<file path="config.mk">
export PLATFORM = ihp-sg13g2
export DESIGN_NAME = display_writer
export DESIGN_NICKNAME = d
export VERILOG_FILES = /design/src/rtl/display_pkg.sv /design/src/rtl/disp_cursor.sv /design/src/rtl/display_writer.sv
export SDC_FILE = /design/constraint.sdc
export NUM_CORES = 1
export LEC_CHECK = 0
export BUFFER_PORTS_ARGS = -buffer_cell sg13g2_buf_4
export CAP_MARGIN = 20
export CELL_PAD_IN_SITES_DETAIL_PLACEMENT = 0
export CELL_PAD_IN_SITES_GLOBAL_PLACEMENT = 2
export CORE_MARGIN = 20
export CORE_UTILIZATION = 38
export DETAILED_ROUTE_END_ITERATION = 12
export GPL_TIMING_DRIVEN = 0
export PLACE_DENSITY = 0.94
export RECOVER_POWER = 50
export SLEW_MARGIN = 10
export SYNTH_ARGS = -nofsm -noshare
export SYNTH_HDL_FRONTEND = slang
export SYNTH_SLANG_ARGS = --single-unit
</file>
<file path="constraint.sdc">
create_clock -name clk -period 2.3 [get_ports clk]
set_input_delay 0.46 -clock clk [delete_from_list [all_inputs] [get_ports clk]]
set_output_delay 0.46 -clock clk [all_outputs]
set_load 0.01 [all_outputs]
</file>
<file path="src/rtl/display_pkg.sv">
// Shared constants and types for the debug-screen character writer.
// Grid geometry, ASCII control codes and the writer FSM state encoding.
package display_pkg;

  localparam int COLS   = 80;
  localparam int ROWS   = 32;
  localparam int ADDR_W = 12;
  localparam int X_W    = 7;
  localparam int Y_W    = 5;

  localparam logic [7:0] SPACE = 8'h20;
  localparam logic [7:0] LF    = 8'h0A;
  localparam logic [7:0] CR    = 8'h0D;
  localparam logic [7:0] BS    = 8'h08;
  localparam logic [7:0] FF    = 8'h0C;

  typedef enum logic [1:0] {
    CLR_ALL  = 2'd0,
    IDLE     = 2'd1,
    CLR_LINE = 2'd2
  } disp_wr_state_t;

  function automatic logic is_printable(input logic [7:0] c);
    return (c >= 8'h20) && (c <= 8'h7E);
  endfunction

endpackage

</file>
<file path="src/rtl/disp_cursor.sv">
// Text cursor for the character grid: column, row and the row's base address.
// Flags a line feed for explicit newlines and for advancing past the last column.
module disp_cursor #(
  parameter int COLS   = display_pkg::COLS,
  parameter int ROWS   = display_pkg::ROWS,
  parameter int ADDR_W = display_pkg::ADDR_W
) (
  input  logic                       clk,
  input  logic                       resetn,
  input  logic                       home,
  input  logic                       advance,
  input  logic                       nl_cmd,
  input  logic                       ret,
  input  logic                       backspace,
  output logic                       line_feed,
  output logic [display_pkg::X_W-1:0] cur_x,
  output logic [display_pkg::Y_W-1:0] cur_y,
  output logic [ADDR_W-1:0]          row_base
);
  import display_pkg::*;

  localparam logic [X_W-1:0]    X_LAST   = X_W'(COLS - 1);
  localparam logic [Y_W-1:0]    Y_LAST   = Y_W'(ROWS - 1);
  localparam logic [ADDR_W-1:0] ROW_STEP = ADDR_W'(COLS);

  logic [X_W-1:0]    cur_x_q, cur_x_d;
  logic [Y_W-1:0]    cur_y_q, cur_y_d;
  logic [ADDR_W-1:0] row_base_q, row_base_d;

  assign line_feed = nl_cmd | (advance & (cur_x_q == X_LAST));

  // NOTE: every output of a combinational block gets a default first so no path leaves it unassigned (which would infer a latch).
  always_comb begin
    cur_x_d    = cur_x_q;
    cur_y_d    = cur_y_q;
    row_base_d = row_base_q;
    if (home) begin
      cur_x_d    = '0;
      cur_y_d    = '0;
      row_base_d = '0;
    end else if (line_feed) begin
      cur_x_d = '0;
      // Wrap bottom row to top; row_base tracks row*COLS without a multiplier.
      if (cur_y_q == Y_LAST) begin
        cur_y_d    = '0;
        row_base_d = '0;
      end else begin
        cur_y_d    = cur_y_q + Y_W'(1);
        row_base_d = row_base_q + ROW_STEP;
      end
    end else if (ret) begin
      cur_x_d = '0;
    end else if (backspace) begin
      if (cur_x_q != '0) cur_x_d = cur_x_q - X_W'(1);
    end else if (advance) begin
      cur_x_d = cur_x_q + X_W'(1);
    end
  end

  // NOTE: sequential state uses non-blocking assignments so all flops update together at the edge.
  always_ff @(posedge clk) begin
    if (!resetn) begin
      cur_x_q    <= '0;
      cur_y_q    <= '0;
      row_base_q <= '0;
    end else begin
      cur_x_q    <= cur_x_d;
      cur_y_q    <= cur_y_d;
      row_base_q <= row_base_d;
    end
  end

  assign cur_x    = cur_x_q;
  assign cur_y    = cur_y_q;
  assign row_base = row_base_q;

endmodule

</file>
<file path="src/rtl/display_writer.sv">
// Character-stream writer: accepts ASCII bytes, handles control codes and
// drives the display memory write port, clearing lines/screen as needed.
module display_writer #(
  parameter int COLS   = display_pkg::COLS,
  parameter int ROWS   = display_pkg::ROWS,
  parameter int ADDR_W = display_pkg::ADDR_W
) (
  input  logic              clk,
  input  logic              resetn,
  input  logic              char_valid,
  input  logic [7:0]        char_data,
  output logic              char_ready,
  input  logic              clr_req,
  output logic              busy,
  output logic              mem_we,
  output logic [ADDR_W-1:0] mem_addr,
  output logic [7:0]        mem_wdata,
  output logic [6:0]        cur_x,
  output logic [4:0]        cur_y
);
  import display_pkg::*;

  localparam logic [ADDR_W-1:0] LAST_CELL = ADDR_W'(COLS * ROWS - 1);
  localparam logic [ADDR_W-1:0] LAST_COL  = ADDR_W'(COLS - 1);

  disp_wr_state_t    state_q, state_d;
  logic [ADDR_W-1:0] cnt_q, cnt_d;
  logic              mem_we_q, mem_we_d;
  logic [ADDR_W-1:0] mem_addr_q, mem_addr_d;
  logic [7:0]        mem_wdata_q, mem_wdata_d;

  logic              accept, clr_start;
  logic              cmd_home, cmd_adv, cmd_nl, cmd_ret, cmd_bs;
  logic              line_feed;
  logic [X_W-1:0]    cx;
  logic [Y_W-1:0]    cy;
  logic [ADDR_W-1:0] row_base;

  assign char_ready = (state_q == IDLE) & ~clr_req;
  assign busy       = (state_q != IDLE);
  assign accept     = char_valid & char_ready;

  // Command decode kept apart from the next-state logic so the cursor's
  // wrap flag never loops back into its own inputs.
  always_comb begin
    cmd_adv   = 1'b0;
    cmd_nl    = 1'b0;
    cmd_ret   = 1'b0;
    cmd_bs    = 1'b0;
    clr_start = clr_req & (state_q != CLR_ALL);
    if (accept) begin
      case (char_data)
        LF:      cmd_nl    = 1'b1;
        CR:      cmd_ret   = 1'b1;
        BS:      cmd_bs    = 1'b1;
        FF:      clr_start = 1'b1;
        default: cmd_adv   = is_printable(char_data);
      endcase
    end
    cmd_home = clr_start;
  end

  disp_cursor #(
    .COLS   (COLS),
    .ROWS   (ROWS),
    .ADDR_W (ADDR_W)
  ) u_cursor (
    .clk       (clk),
    .resetn    (resetn),
    .home      (cmd_home),
    .advance   (cmd_adv),
    .nl_cmd    (cmd_nl),
    .ret       (cmd_ret),
    .backspace (cmd_bs),
    .line_feed (line_feed),
    .cur_x     (cx),
    .cur_y     (cy),
    .row_base  (row_base)
  );

  always_comb begin
    state_d     = state_q;
    cnt_d       = cnt_q;
    mem_we_d    = 1'b0;
    mem_addr_d  = mem_addr_q;
    mem_wdata_d = mem_wdata_q;
    if (clr_start) begin
      state_d = CLR_ALL;
      cnt_d   = '0;
    end else begin
      case (state_q)
        CLR_ALL: begin
          mem_we_d    = 1'b1;
          mem_addr_d  = cnt_q;
          mem_wdata_d = SPACE;
          if (cnt_q == LAST_CELL) begin
            state_d = IDLE;
            cnt_d   = '0;
          end else begin
            cnt_d = cnt_q + ADDR_W'(1);
          end
        end
        CLR_LINE: begin
          mem_we_d    = 1'b1;
          mem_addr_d  = row_base + cnt_q;
          mem_wdata_d = SPACE;
          if (cnt_q == LAST_COL) begin
            state_d = IDLE;
            cnt_d   = '0;
          end else begin
            cnt_d = cnt_q + ADDR_W'(1);
          end
        end
        IDLE: begin
          if (cmd_adv) begin
            mem_we_d    = 1'b1;
            mem_addr_d  = row_base + ADDR_W'(cx);
            mem_wdata_d = char_data;
          end
          // row_base updates at the same edge, so CLR_LINE sees the new row.
          if (line_feed) begin
            state_d = CLR_LINE;
            cnt_d   = '0;
          end
        end
        default: begin
          state_d = CLR_ALL;
          cnt_d   = '0;
        end
      endcase
    end
  end

  always_ff @(posedge clk) begin
    if (!resetn) begin
      state_q     <= CLR_ALL;
      cnt_q       <= '0;
      mem_we_q    <= 1'b0;
      mem_addr_q  <= '0;
      mem_wdata_q <= SPACE;
    end else begin
      state_q     <= state_d;
      cnt_q       <= cnt_d;
      mem_we_q    <= mem_we_d;
      mem_addr_q  <= mem_addr_d;
      mem_wdata_q <= mem_wdata_d;
    end
  end

  assign mem_we    = mem_we_q;
  assign mem_addr  = mem_addr_q;
  assign mem_wdata = mem_wdata_q;
  assign cur_x     = cx;
  assign cur_y     = cy;

endmodule

</file>
==> results by group, run 1 <==
Clock tree
  – TritonCTS clock tree: done
  – Clock sink count: 55
  – Number of clock buffers inserted by TritonCTS: 9
  – Post-CTS Setup Inserts: 0
  – Worst skew pair latency: 0.25 ns
  – Clock slew at the register clock pins of the worst setup and hold paths: 0.05 ns
  – Post-cts resize count: 0
  – CTS H-Tree Depth: 3
  – Bufs on Longest Clock Path: 2
  – Cell at the root of the clock tree: sg13g2_buf_4
  – Total of hold buffers inserted after clock tree synthesis: 0

STA
  – Pins over their fanout limit: 0
  – Setup skew after layout: 0.00880 ns
  – Highest Clock Rate: 488 MHz
  – Final-layout setup total negative slack: 0 ns
  – Count of final max-slew check failures: 0
  – Final setup violation count: 0
  – Setup repair after global routing missed its margin: false
  – Number of hold violations in the final report: 0
  – Time the worst path needs with I/O delays and setup: 2.05 ns
  – Slew headroom: 85.5%
  – Worst Max-Slew Pin Slew: 0.364 ns
  – Crit share post-route: 89.1%
  – PnR worst setup slack: 0.250 ns

Setup path
  – Top fanout value on the critical path: 8
  – Critical Path Start Type: input port
  – Req. time, crit path: 2.41 ns
  – Cell depth of the worst flop-to-flop path: 13
  – R2r startpoint: state_q[0]$_SDFFE_PP0P_
  – Reg-to-Reg End: u_cursor.row_base[5]$_SDFFE_PP0P_
  – Start-to-end type of the worst setup path: in -> reg
  – Setup slack, reg-to-reg: 0.26 ns
  – Data arrival, critical path: 2.16 ns
  – Kind of end point of the critical path: flip-flop

Detailed routing
  – DRT iter0 DRCs: 208
  – DR DRC count: 0
  – Wirelength, routed: 17.9 mm
  – Routed Antenna Nets: 0
  – Number of vias per cell after detailed routing: 6.10
  – Iteration count of the initial detailed-routing pass: 5
  – Via total after detailed routing: 4108
  – Per-cell routed wire length: 26.5 µm

Placement
  – Port bufs: 45
  – Pre-CTS WS: 0.0244 ns
  – HPWL reported at the end of detailed placement: 14.5 mm
  – Routability congestion estimate: 0.478

Cells and area
  – Fraction of final layout cells with drive strength greater than 1: 7.88%
  – Final layout net count: 686
  – Post-synthesis to final-layout area growth: 17.6%
  – Final cell utilization of the core: 46.8%
  – Final antenna diode count: 0

GRT
  – Wire length of the first global-routing pass: 28.0 mm
  – Residual overflow from global routing: 0
  – Antenna violations before repair: 0
  – Number of global-route vias before repair: 4182
  – Maximum number of pins on one net before global-route repair: 9
  – GRT Total Usage: 7.76%

Power and ir drop
  – Lkg Pwr: 627 nW
  – Combinational fraction of design power: 3.5%
  – Total internal power: 1.46 mW
  – Total power of the final layout: 1.73 mW
  – Peak VDD IR: 0.00309 V
  – Reg power frac: 74.8%
  – Switching power: 269 µW
  – Total power density per cell area: 202 nW/µm²
  – Sw Ratio: 15.6%
  – Share of power burned in the clock network: 21.7%

Yosys
  – Post-synth top area cell: sg13g2_dfrbpq_1
  – Post-synth cell types: 38
  – Average cell area after synthesis: 13.6 µm²
  – Cells after synthesis: 534
  – Post-Syn Area: 7260 µm²
  – Share of Yosys cell area claimed by the top area cell type: 37.1%
  – Seq/Total Area, Yosys: 37.1%
  – Cell types occupying the most area after synthesis: sg13g2_dfrbpq_1, sg13g2_a21oi_1, sg13g2_nor2_1
  – Warnings, synthesis: 1
  – Flop and latch count out of synthesis: 55

Floorplanning
  – Placeable Area: 18200 µm²
  – Well-tap cell count: 0
  – Die Width: 178 µm
  – Initial cell density of the core: 39.8%
  – Standard-cell rows: 35
  – IO Count: 47
  – Die area: 31800 µm²
  – Floorplan die height: 178 µm

Min path
  – Worst min-delay path category: reg -> reg
  – Hold path endpoint: mem_addr[10]$_SDFFE_PN0P_
  – Launch instance of the worst min-delay path: mem_addr[10]$_SDFFE_PN0P_
  – Worst hold path stage count: 2

Outcome
  – Result of the run: completed

Job
  – Maximum capacitance violations: 0
through the flow:
step                      area (µm²)  hold slack (ns)  std cells
after CTS                       8660            0.305        673
after global routing            8530            0.326        673
after floorplan                 7650            0.286        588
after global placement          8300            0.273        633
after detailed placement        8520            0.289        663
final                           8530            0.291        673
cell type report:
class | count | area, µm²
fill | 1159 | 9690
multi-input combinational | 401 | 3940
sequential | 55 | 2690
timing repair buffer | 75 | 748
buffer | 52 | 474
tie | 55 | 399
inverter | 25 | 149
clock buffer | 9 | 131
clock inverter | 1 | 5.44
synth_stat cells (all sizes together):
| master | count |
|---|---|
| and3 | 7 |
| or4 | 4 |
| xor2 | 8 |
| nor3 | 25 |
| mux2 | 6 |
| xnor2 | 17 |
| tiehi | 1 |
| buf | 52 |
| or2 | 8 |
| nor4 | 14 |
| a21oi | 57 |
| a221oi | 8 |
| nand3b | 5 |
| a22oi | 10 |
| nand2 | 41 |
| nor2 | 69 |
| and2 | 15 |
| dfrbpq | 55 |
| a21o | 6 |
| nand4 | 14 |
| nand2b | 5 |
| and4 | 6 |
| nor2b | 5 |
| inv | 25 |
| or3 | 3 |
| nand3 | 21 |
| o21ai | 47 |
power groups by stage:
stage                     clock network [mW]  logic, mW  registers [mW]
final                                  0.374     0.0603            1.29
after global routing                   0.420     0.0683            1.29
after CTS                              0.392     0.0607            1.29
after detailed placement                   0     0.0604            1.31
after global placement                     0     0.0582            1.31
after floorplan                            0     0.0334            1.31
layout by cell type (no fill, tap or decap), types with 2 or more instances in the layout:
| cell type | Yosys | routed |
|---|---|---|
| sg13g2_buf_8 | 4 | 4 |
| sg13g2_o21ai_1 | 47 | 47 |
| sg13g2_dfrbpq_1 | 55 | 55 |
| sg13g2_a22oi_1 | 10 | 10 |
| sg13g2_nor3_1 | 23 | 23 |
| sg13g2_xor2_1 | 8 | 8 |
| sg13g2_and4_1 | 6 | 6 |
| sg13g2_nor2b_1 | 4 | 4 |
| sg13g2_nand4_1 | 14 | 14 |
| sg13g2_nand2_1 | 41 | 41 |
| sg13g2_and3_1 | 7 | 7 |
| sg13g2_nor3_2 | 2 | 2 |
| sg13g2_a221oi_1 | 8 | 8 |
| sg13g2_nand2b_1 | 5 | 5 |
| sg13g2_tiehi | 1 | 55 |
| sg13g2_nand3_1 | 21 | 21 |
| sg13g2_or4_1 | 4 | 4 |
| sg13g2_a21oi_1 | 56 | 56 |
| sg13g2_or2_1 | 8 | 8 |
| sg13g2_xnor2_1 | 17 | 17 |
| sg13g2_buf_4 | 1 | 21 |
| sg13g2_nor2_1 | 62 | 62 |
| sg13g2_dlygate4sd2_1 | 0 | 17 |
| sg13g2_mux2_1 | 5 | 5 |
| sg13g2_nor2_2 | 7 | 7 |
| sg13g2_nand3b_1 | 5 | 5 |
| sg13g2_or3_1 | 3 | 3 |
| sg13g2_buf_2 | 13 | 13 |
| sg13g2_and2_1 | 15 | 15 |
| sg13g2_inv_1 | 24 | 25 |
| sg13g2_buf_1 | 34 | 81 |
| sg13g2_a21o_1 | 5 | 5 |
| sg13g2_nor4_1 | 13 | 13 |
critical path: stages:
cell and delay (ns):
sg13g2_buf_1 0.09, sg13g2_nand4_1 0.13, sg13g2_o21ai_1 0.27, sg13g2_nor3_2 0.12
sg13g2_a21o_2 0.15, sg13g2_buf_8 0.08, sg13g2_buf_1 0.16, sg13g2_nor2_1 0.16
sg13g2_buf_1 0.14, sg13g2_buf_1 0.21, sg13g2_o21ai_1 0.11, sg13g2_a21oi_1 0.08
state kept, by name, summed over array words and instances, names as in the netlist:
| register | flops |
|---|---|
| mem_wdata | 8 |
| mem_addr | 12 |
| u_cursor.cur_x | 7 |
| cnt_q | 12 |
| u_cursor.cur_y | 5 |
| state_q | 2 |
| u_cursor.row_base | 8 |
| mem_we | 1 |
per-layer routing:
metal / wire length (µm) / GRT usage [%]
Metal2: 9230 / 18.9
Metal3: 7940 / 12.6
Metal4: 681 / 0.201
Metal5: 21 / 0
logic make-up (layout without fill, tap and decap cells):
group | Yosys count | count (layout) | share of synthesized area, %
AOI/OAI and AO/OA | 128 | 128 | 17.2
DFF | 55 | 55 | 37.1
xor gates and xnor gates | 25 | 25 | 5.00
other | 1 | 55 | 0.100
and+or+nand+nor | 242 | 242 | 30.4
muxes | 6 | 6 | 1.52
buffers and inverters | 77 | 162 | 8.57
worst max path at each step:
stage                                       start                                 to  slack, ns  cells after the start
after global placement               char_data[6]  u_cursor.row_base[9]$_SDFFE_PP0P_       0.28                     11
after CTS                 state_q[0]$_SDFFE_PP0P_  u_cursor.row_base[5]$_SDFFE_PP0P_       0.25                     13
after detailed placement             char_data[2]              cnt_q[5]$_SDFFE_PP0P_       0.02                     12
after floorplan                      char_data[6]  u_cursor.row_base[5]$_SDFFE_PP0P_       0.50                     10
final                                char_data[2]             cnt_q[10]$_SDFFE_PP0P_       0.25                     12
after global routing      state_q[0]$_SDFFE_PP0P_          mem_addr[10]$_SDFFE_PN0P_       0.07                     13
Power figures use the tool's default switching activity.
==> inputs of run 2 (changes only) <==
Settings changed: PLACE_DENSITY 0.94 to 0.93, SYNTH_HIERARCHICAL set to 1.
==> run 2 against run 1 <==
Compared with the run above: clock skew decreased by 0.0036 ns; critical path depth increased by 7; die area increased by 5.5%; synthesized cell count increased by 6.4%; via count increased by 5.5%; worst hold slack got worse by 0.018 ns; final cell count increased by 8.6%; synthesized area increased by 7.1%; largest power group unchanged; highest routed layer is now Metal4.
==> results by group, run 2 <==
Clock tree
  – Worst skew pair latency: 0.18 ns (-0.07 ns)
  – Clock sink count: 55 (unchanged)
  – TritonCTS clock tree: done
  – Number of clock buffers inserted by TritonCTS: 9 (unchanged)
  – Bufs on Longest Clock Path: 2 (unchanged)
  – CTS H-Tree Depth: 3 (unchanged)
  – Clock slew at the register clock pins of the worst setup and hold paths: 0.03 ns (-0.02 ns)
  – Cell at the root of the clock tree: sg13g2_buf_8

Setup path
  – Kind of end point of the critical path: flip-flop
  – Top fanout value on the critical path: 6 (-2)
  – Data arrival, critical path: 2.29 ns (+0.13 ns)
  – Worst setup path endpoint: cnt_q[9]$_SDFFE_PP0P_
  – CP Launch Point: state_q[1]$_SDFFE_PP0P_
  – Req. time, crit path: 2.37 ns (-0.04 ns)
  – Cell depth of the worst flop-to-flop path: 19 (+6)
  – R2r startpoint: state_q[1]$_SDFFE_PP0P_
  – Critical Path Start Type: flip-flop
  – Setup slack, reg-to-reg: 0.07 ns (-0.19 ns)
  – Start-to-end type of the worst setup path: reg -> reg
  – Reg-to-Reg End: cnt_q[9]$_SDFFE_PP0P_

Yosys
  – Most instantiated cells after synthesis: sg13g2_nor2_1, sg13g2_dfrbpq_1, sg13g2_nand2_1, sg13g2_a21oi_1, sg13g2_o21ai_1
  – Cells after synthesis: 568 (+6.4%)
  – Seq/Total Area, Yosys: 34.7% (-2.5 points)
  – Average cell area after synthesis: 13.7 µm² (+0.66%)
  – Post-synth cell types: 42 (+11%)
  – Warnings, synthesis: 4 (+3)
  – Flop and latch count out of synthesis: 55 (unchanged)
  – Cell with the most instances after synthesis: sg13g2_nor2_1
  – Cell types occupying the most area after synthesis: sg13g2_dfrbpq_1, sg13g2_nor2_1, sg13g2_a21oi_1
  – Post-Syn Area: 7770 µm² (+7.1%)
  – Main synth FF type: sg13g2_dfrbpq_1
  – Share of Yosys cell area claimed by the top area cell type: 34.7% (-2.5 points)
  – Post-synth top area cell: sg13g2_dfrbpq_1

GRT
  – GRT Total Usage: 7.27% (-0.49 points)
  – Maximum number of pins on one net before global-route repair: 9 (unchanged)
  – Antenna violations before repair: 0 (unchanged)
  – Wire length of the first global-routing pass: 28.1 mm (+0.26%)
  – Residual overflow from global routing: 0 (unchanged)
  – Number of global-route vias before repair: 4294 (+2.7%)

Placement
  – Routability congestion estimate: 0.470 (-1.8%)
  – HPWL reported at the end of detailed placement: 14.3 mm (-1.3%)
  – Port bufs: 46 (+2.2%)
  – Total cell area at the placement stage: 9070 µm² (+6.4%)
  – Pre-CTS WS: -0.797 ns (-0.822 ns)

STA
  – Number of hold violations in the final report: 0 (unchanged)
  – Setup skew after layout: 0.00525 ns (-0.00355 ns)
  – Count of final max-slew check failures: 0 (unchanged)
  – PnR worst setup slack: 0.0724 ns (-0.178 ns)
  – Pins over their fanout limit: 0 (unchanged)
  – Highest Clock Rate: 449 MHz (-8.0%)
  – Worst Max-Slew Pin Slew: 0.390 ns (+0.0262 ns)
  – Time the worst path needs with I/O delays and setup: 2.23 ns (+0.178 ns)
  – Final Hold Slack: 0.273 ns (-0.0181 ns)
  – Crit share post-route: 96.9% (+7.7 points)
  – Setup repair after global routing missed its margin: true
  – Slew headroom: 84.4% (-1.0 points)
  – Final setup violation count: 0 (unchanged)

Detailed routing
  – Wirelength, routed: 18.1 mm (+1.3%)
  – Via total after detailed routing: 4332 (+5.5%)
  – Routed Antenna Nets: 0 (unchanged)
  – Per-cell routed wire length: 24.8 µm (-6.8%)
  – Iteration count of the initial detailed-routing pass: 4 (-1)
  – Number of vias per cell after detailed routing: 5.93 (-2.9%)
  – DRT iter0 DRCs: 270 (+30%)
  – DR DRC count: 0 (unchanged)

Job
  – Maximum capacitance violations: 0 (unchanged)

Cells and area
  – Final antenna diode count: 0 (unchanged)
  – Final layout net count: 744 (+8.5%)
  – Fraction of final layout cells with drive strength greater than 1: 11.1% (+3.2 points)
  – Post-synthesis to final-layout area growth: 22.0%
  – Area of all placed cells without fillers: 9480 µm² (+11%)
  – Final cell utilization of the core: 47.5% (+0.72 points)
  – Most used cells in the layout excluding fill and tap cells: sg13g2_buf_1, sg13g2_nor2_1, sg13g2_tiehi
  – Leading cell type in the layout, fill and taps excluded: sg13g2_buf_1

Power and ir drop
  – Share of power burned in the clock network: 27.6% (+5.9 points)
  – Sw Ratio: 15.9% (+0.37 points)
  – Switching power: 309 µW (+15%)
  – Peak VDD IR: 0.00408 V (+32%)
  – Total power density per cell area: 205 nW/µm² (+1.2%)
  – Total power of the final layout: 1.94 mW (+12%)
  – Reg power frac: 67.1% (-7.7 points)
  – Combinational fraction of design power: 5.2% (+1.7 points)
  – Total internal power: 1.63 mW (+12%)
  – Lkg Pwr: 680 nW (+8.5%)

Floorplanning
  – Floorplan die height: 183 µm (+2.7%)
  – Placeable Area: 19900 µm² (+9.4%)
  – Initial cell density of the core: 39.0% (-0.85 points)
  – IO Count: 47 (unchanged)
  – Well-tap cell count: 0 (unchanged)
  – Die area: 33500 µm² (+5.5%)
  – Standard-cell rows: 37 (+5.7%)
  – Die Width: 183 µm (+2.7%)

Min path
  – Worst min-delay path category: reg -> reg

Outcome
  – Result of the run: completed
-- run 2: cell types whose count changed after synthesis, moves of 9 or more --
| cell | delta |
|---|---|
| sg13g2_nand4_1 | -9 |
| sg13g2_nand2_1 | +10 |
| sg13g2_a221oi_1 | +9 |
| sg13g2_nand2b_1 | +11 |
| sg13g2_mux2_1 | +12 |
| sg13g2_nor3_1 | -13 |
-- run 2: kinds of logic (layout without fill, tap and decap cells) --
family / Yosys count / after routing / synth area share, %
xor gates and xnor gates: 35 / 35 / 6.54
AOI/OAI and AO/OA: 128 / 128 / 16.7
buffers and inverters: 76 / 183 / 8.10
DFF: 55 / 55 / 34.7
muxes: 20 / 20 / 4.74
and+or+nand+nor: 251 / 251 / 29.0
other: 3 / 59 / 0.280
-- run 2: what timing repair did --
item / in CTS / in global routing
gates resized for setup: 13 / 10
pin swaps: 10 / 11
endpoints found under the setup margin: 47 / 30
setup buffers: 14 / 14
hold buffers: 0 / 0
-- run 2: critical path, cell delays in order, from the launching register on --
cell             delay [ns]
sg13g2_dfrbpq_2        0.21
sg13g2_buf_16          0.09
sg13g2_nor2b_2         0.06
sg13g2_buf_8           0.09
sg13g2_inv_8           0.03
sg13g2_nor4_2          0.10
sg13g2_nand3b_1        0.20
sg13g2_inv_2           0.08
sg13g2_nand3_1         0.13
sg13g2_nor4_2          0.23
sg13g2_nor2_2          0.09
sg13g2_inv_4           0.05
sg13g2_nor2_2          0.04
sg13g2_nor2_2          0.06
sg13g2_and3_2          0.16
sg13g2_and4_1          0.16
sg13g2_nand3_1         0.11
sg13g2_a21oi_1         0.09
sg13g2_or2_1           0.10
sg13g2_nor2_1          0.04
-- run 2: worst min path at each step --
stage / from / end / cells past startpoint
floorplan: u_cursor/row_base[11]$_SDFFE_PP0P_ / u_cursor/row_base[11]$_SDFFE_PP0P_ / 2
global placement: mem_wdata[7]$_SDFFE_PN0P_ / mem_wdata[7]$_SDFFE_PN0P_ / 1
detailed placement: mem_wdata[7]$_SDFFE_PN0P_ / mem_wdata[7]$_SDFFE_PN0P_ / 1
CTS: mem_wdata[7]$_SDFFE_PN0P_ / mem_wdata[7]$_SDFFE_PN0P_ / 1
global route: mem_wdata[7]$_SDFFE_PN0P_ / mem_wdata[7]$_SDFFE_PN0P_ / 1
finish: mem_wdata[7]$_SDFFE_PN0P_ / mem_wdata[7]$_SDFFE_PN0P_ / 1
-- run 2: power groups by stage --
stage | Sequential [mW] | Combinational, mW | Clock, mW
4_1_cts | 1.30 | 0.100 | 0.552
3_3_place_gp | 1.32 | 0.0969 | 0
5_1_grt | 1.30 | 0.115 | 0.589
3_5_place_dp | 1.32 | 0.0993 | 0
6_report | 1.30 | 0.102 | 0.536
2_1_floorplan | 1.32 | 0.0655 | 0
-- run 2: final cells by class --
class / instances / area [µm²]
buffer: 44 / 417
inverter: 30 / 196
sequential: 55 / 2700
clock inverter: 1 / 5.44
timing repair buffer: 99 / 1050
clock buffer: 9 / 212
multi-input combinational: 434 / 4470
fill: 1266 / 10500
tie: 59 / 428
-- run 2: layer usage --
layer	vias to the layer above	track usage, %	wire, µm
Metal3	135	11.2	7690
Metal5	-	0	0
Metal1	2259	-	-
Metal4	0	0.161	805
Metal2	1938	18.5	9600
-- run 2: through the flow --
| stage | cells | setup TNS, ns |
|---|---|---|
| 3_3_place_gp | 670 | -6.03 |
| 2_1_floorplan | 624 | -0.0803 |
| 3_5_place_dp | 696 | -12.55 |
| 6_report | 731 | 0 |
| 4_1_cts | 719 | -0.0227 |
| 5_1_grt | 731 | -0.212 |
==> inputs of run 3 (changes only) <==
Settings changed: CELL_PAD_IN_SITES_DETAIL_PLACEMENT 0 to not set, CELL_PAD_IN_SITES_GLOBAL_PLACEMENT 2 to not set, CORE_UTILIZATION 38 to 40, PLACE_DENSITY 0.93 to 0.7.
==> run 3 against run 2 <==
Compared with the run above: utilization up 3.0 points; maximum frequency down 2.5%; worst hold slack worse by 0.0018 ns; routed wire length down 2.1%; sequential cell count unchanged; sequential share of layout area down 0.26 points; global-route usage up 0.37 points; clock-buffer cell count unchanged; critical endpoint unchanged; largest cell class unchanged; highest routed layer unchanged.
==> results by group, run 3 (synthesis gave the netlist of run 2 again) <==
Setup path
  – Top fanout value on the critical path: 5 (-1)
  – Critical Path Start Type: flip-flop
  – Kind of end point of the critical path: flip-flop
  – Cell with the largest stage delay on the worst path: sg13g2_dfrbpq_2
  – Req. time, crit path: 2.36 ns (about the same)
  – Start-to-end type of the worst setup path: reg -> reg
  – Cell seen most often among critical-path stages: sg13g2_nor2_2
  – Critical Path Max Stage Delay: 0.20 ns (-0.03 ns)
  – Series of cell instances along the critical path: buf_16 > nor2b_2 > buf_8 > inv_8 > nor4_2 > nand3b_1 > inv_2 > nand3_1 > buf_1 > nor4_2 > buf_2 > nor2_2 > inv_4 > nor2_2 > nor2_2 > and3_2 > and4_1 > nand3_1 > a21oi_1 > or2_1 > nor2_2
  – Data arrival, critical path: 2.35 ns (+0.06 ns)

Cells and area
  – Finished Layout Cells: 741 (+1.4%)
  – Final antenna diode count: 0 (unchanged)
  – Leading cell type in the layout, fill and taps excluded: sg13g2_buf_1
  – Final cell utilization of the core: 50.5% (+3.0 points)
  – Final layout net count: 754 (+1.3%)
  – Count of fill cells added during filler insertion: 1155 (-8.8%)
  – Post-synthesis to final-layout area growth: 23.1%
  – Most used cells in the layout excluding fill and tap cells: sg13g2_buf_1, sg13g2_nor2_1, sg13g2_tiehi
  – Area of all placed cells without fillers: 9570 µm² (+0.94%)
  – Fraction of final layout cells with drive strength greater than 1: 11.7% (+0.66 points)

Placement
  – Total cell area at the placement stage: 9070 µm² (unchanged)
  – Number of cells after detailed placement: 696 (unchanged)
  – Pre-CTS WS: -0.814 ns (-0.0173 ns)
  – HPWL reported at the end of detailed placement: 13.9 mm (-3.0%)
  – Port bufs: 46 (unchanged)
  – Routability congestion estimate: 0.464 (-1.1%)

Power and ir drop
  – Lkg Pwr: 623 nW (-8.5%)
  – Total power of the final layout: 1.93 mW (-0.47%)
  – Share of power burned in the clock network: 27.3% (-0.3 points)
  – Sw Ratio: 15.5% (-0.39 points)
  – Switching power: 300 µW (-2.9%)
  – Total internal power: 1.63 mW (about the same)
  – Peak VDD IR: 0.00432 V (+5.8%)
  – Combinational fraction of design power: 5.3% (about the same)
  – Reg power frac: 67.4% (+0.3 points)
  – Total power density per cell area: 202 nW/µm² (-1.4%)

Detailed routing
  – Wirelength, routed: 17.7 mm (-2.1%)
  – Number of vias per cell after detailed routing: 6.08 (+2.5%)
  – DRT iter0 DRCs: 385 (+43%)
  – Per-cell routed wire length: 23.9 µm (-3.4%)
  – Routed Antenna Nets: 0 (unchanged)
  – Iteration count of the initial detailed-routing pass: 4 (unchanged)
  – Via total after detailed routing: 4502 (+3.9%)
  – DR DRC count: 0 (unchanged)

STA
  – Number of hold violations in the final report: 0 (unchanged)
  – Setup skew after layout: 0.00410 ns (-0.00115 ns)
  – Highest Clock Rate: 438 MHz (-2.5%)
  – Final-layout setup total negative slack: 0 ns (unchanged)
  – Final Hold Slack: 0.271 ns (-0.00176 ns)
  – Slew headroom: 83.9% (-0.50 points)
  – Worst Max-Slew Pin Slew: 0.403 ns (+0.0126 ns)
  – Setup repair after global routing missed its margin: true
  – Final setup violation count: 0 (unchanged)
  – Time the worst path needs with I/O delays and setup: 2.28 ns (+0.0570 ns)
  – PnR worst setup slack: 0.0153 ns (-0.0570 ns)
  – Crit share post-route: 99.3% (+2.5 points)
  – Count of final max-slew check failures: 0 (unchanged)
  – Pins over their fanout limit: 0 (unchanged)

GRT
  – GRT Total Usage: 7.64% (+0.37 points)
  – Antenna violations before repair: 0 (unchanged)
  – Wire length of the first global-routing pass: 28.2 mm (+0.39%)
  – Number of global-route vias before repair: 4318 (+0.56%)
  – Residual overflow from global routing: 0 (unchanged)
  – Maximum number of pins on one net before global-route repair: 9 (unchanged)

Clock tree
  – TritonCTS clock tree: done
  – Bufs on Longest Clock Path: 2 (unchanged)
  – Worst skew pair latency: 0.18 ns (about the same)
  – Cell at the root of the clock tree: sg13g2_buf_8
  – Clock sink count: 55 (unchanged)
  – Number of clock buffers inserted by TritonCTS: 9 (unchanged)
  – CTS H-Tree Depth: 3 (unchanged)
  – Total of hold buffers inserted after clock tree synthesis: 0 (unchanged)
  – Clock slew at the register clock pins of the worst setup and hold paths: 0.03 ns (about the same)

Floorplanning
  – Die area: 32200 µm² (-3.9%)
  – Initial cell density of the core: 41.0% (+2.1 points)
  – Die Width: 179 µm (-2.0%)
  – Placeable Area: 18900 µm² (-5.0%)
  – Well-tap cell count: 0 (unchanged)
  – Standard-cell rows: 36 (-2.7%)
  – IO Count: 47 (unchanged)
  – Floorplan die height: 179 µm (-2.0%)

Outcome
  – Result of the run: completed

Job
  – Maximum capacitance violations: 0 (unchanged)

Min path
  – Worst min-delay path category: reg -> reg
run 3: changes by cell type in the layout (fill, tap and decap cells not counted), sizes merged:
cell,delta
buf,+15
dlygate4sd2,-5
run 3: path summary, 6_finish.rpt:
kind	startpoint	endpoint	slack, ns	cells past startpoint
hold reg to reg	mem_wdata[7]$_SDFFE_PN0P_	mem_wdata[7]$_SDFFE_PN0P_	0.27	1
hold / removal	mem_wdata[7]$_SDFFE_PN0P_	mem_wdata[7]$_SDFFE_PN0P_	0.27	1
setup reg to reg	state_q[1]$_SDFFE_PP0P_	cnt_q[9]$_SDFFE_PP0P_	0.02	21
setup / recovery	state_q[1]$_SDFFE_PP0P_	cnt_q[9]$_SDFFE_PP0P_	0.02	21
run 3: layout make-up:
type	instances	area, µm²	share of cell area (%)
plain buffers	43	428	4.47
clock buffers	9	212	2.22
clock inverters	1	5.44	0.0569
inverters	30	196	2.05
multi-input cells	434	4490	46.9
flip-flops and latches	55	2700	28.2
tie cells	59	428	4.47
repair buffers	110	1110	11.6
run 3: what timing repair did:
| action | in CTS | in global routing |
|---|---|---|
| gates resized for setup | 23 | 16 |
| setup endpoints to repair | 46 | 27 |
| setup buffers | 29 | 14 |
| gates cloned | 0 | 0 |
| pin swaps | 11 | 20 |
| hold endpoints to repair | 0 | 0 |
run 3: power groups by stage:
stage	sequential (mW)	combinational (mW)	clock [mW]
6_report	1.30	0.101	0.527
5_1_grt	1.30	0.114	0.581
4_1_cts	1.30	0.0984	0.549
3_5_place_dp	1.32	0.0973	0
3_3_place_gp	1.32	0.0951	0
2_1_floorplan	1.32	0.0655	0
run 3: per-layer routing:
layer	vias to the layer above	wire [µm]	global-route usage (%)
Metal1	2284	-	-
Metal2	2042	8910	19.6
Metal3	176	7700	11.6
Metal4	0	1110	0.284
Metal5	-	0	0
run 3: critical path, delay by kind of cell, from the launching register on:
family,cells,cell delay (ns)
and+or+nand+nor,13,1.34
AOI/OAI and AO/OA,1,0.09
DFF,1,0.20
buffers and inverters,7,0.54
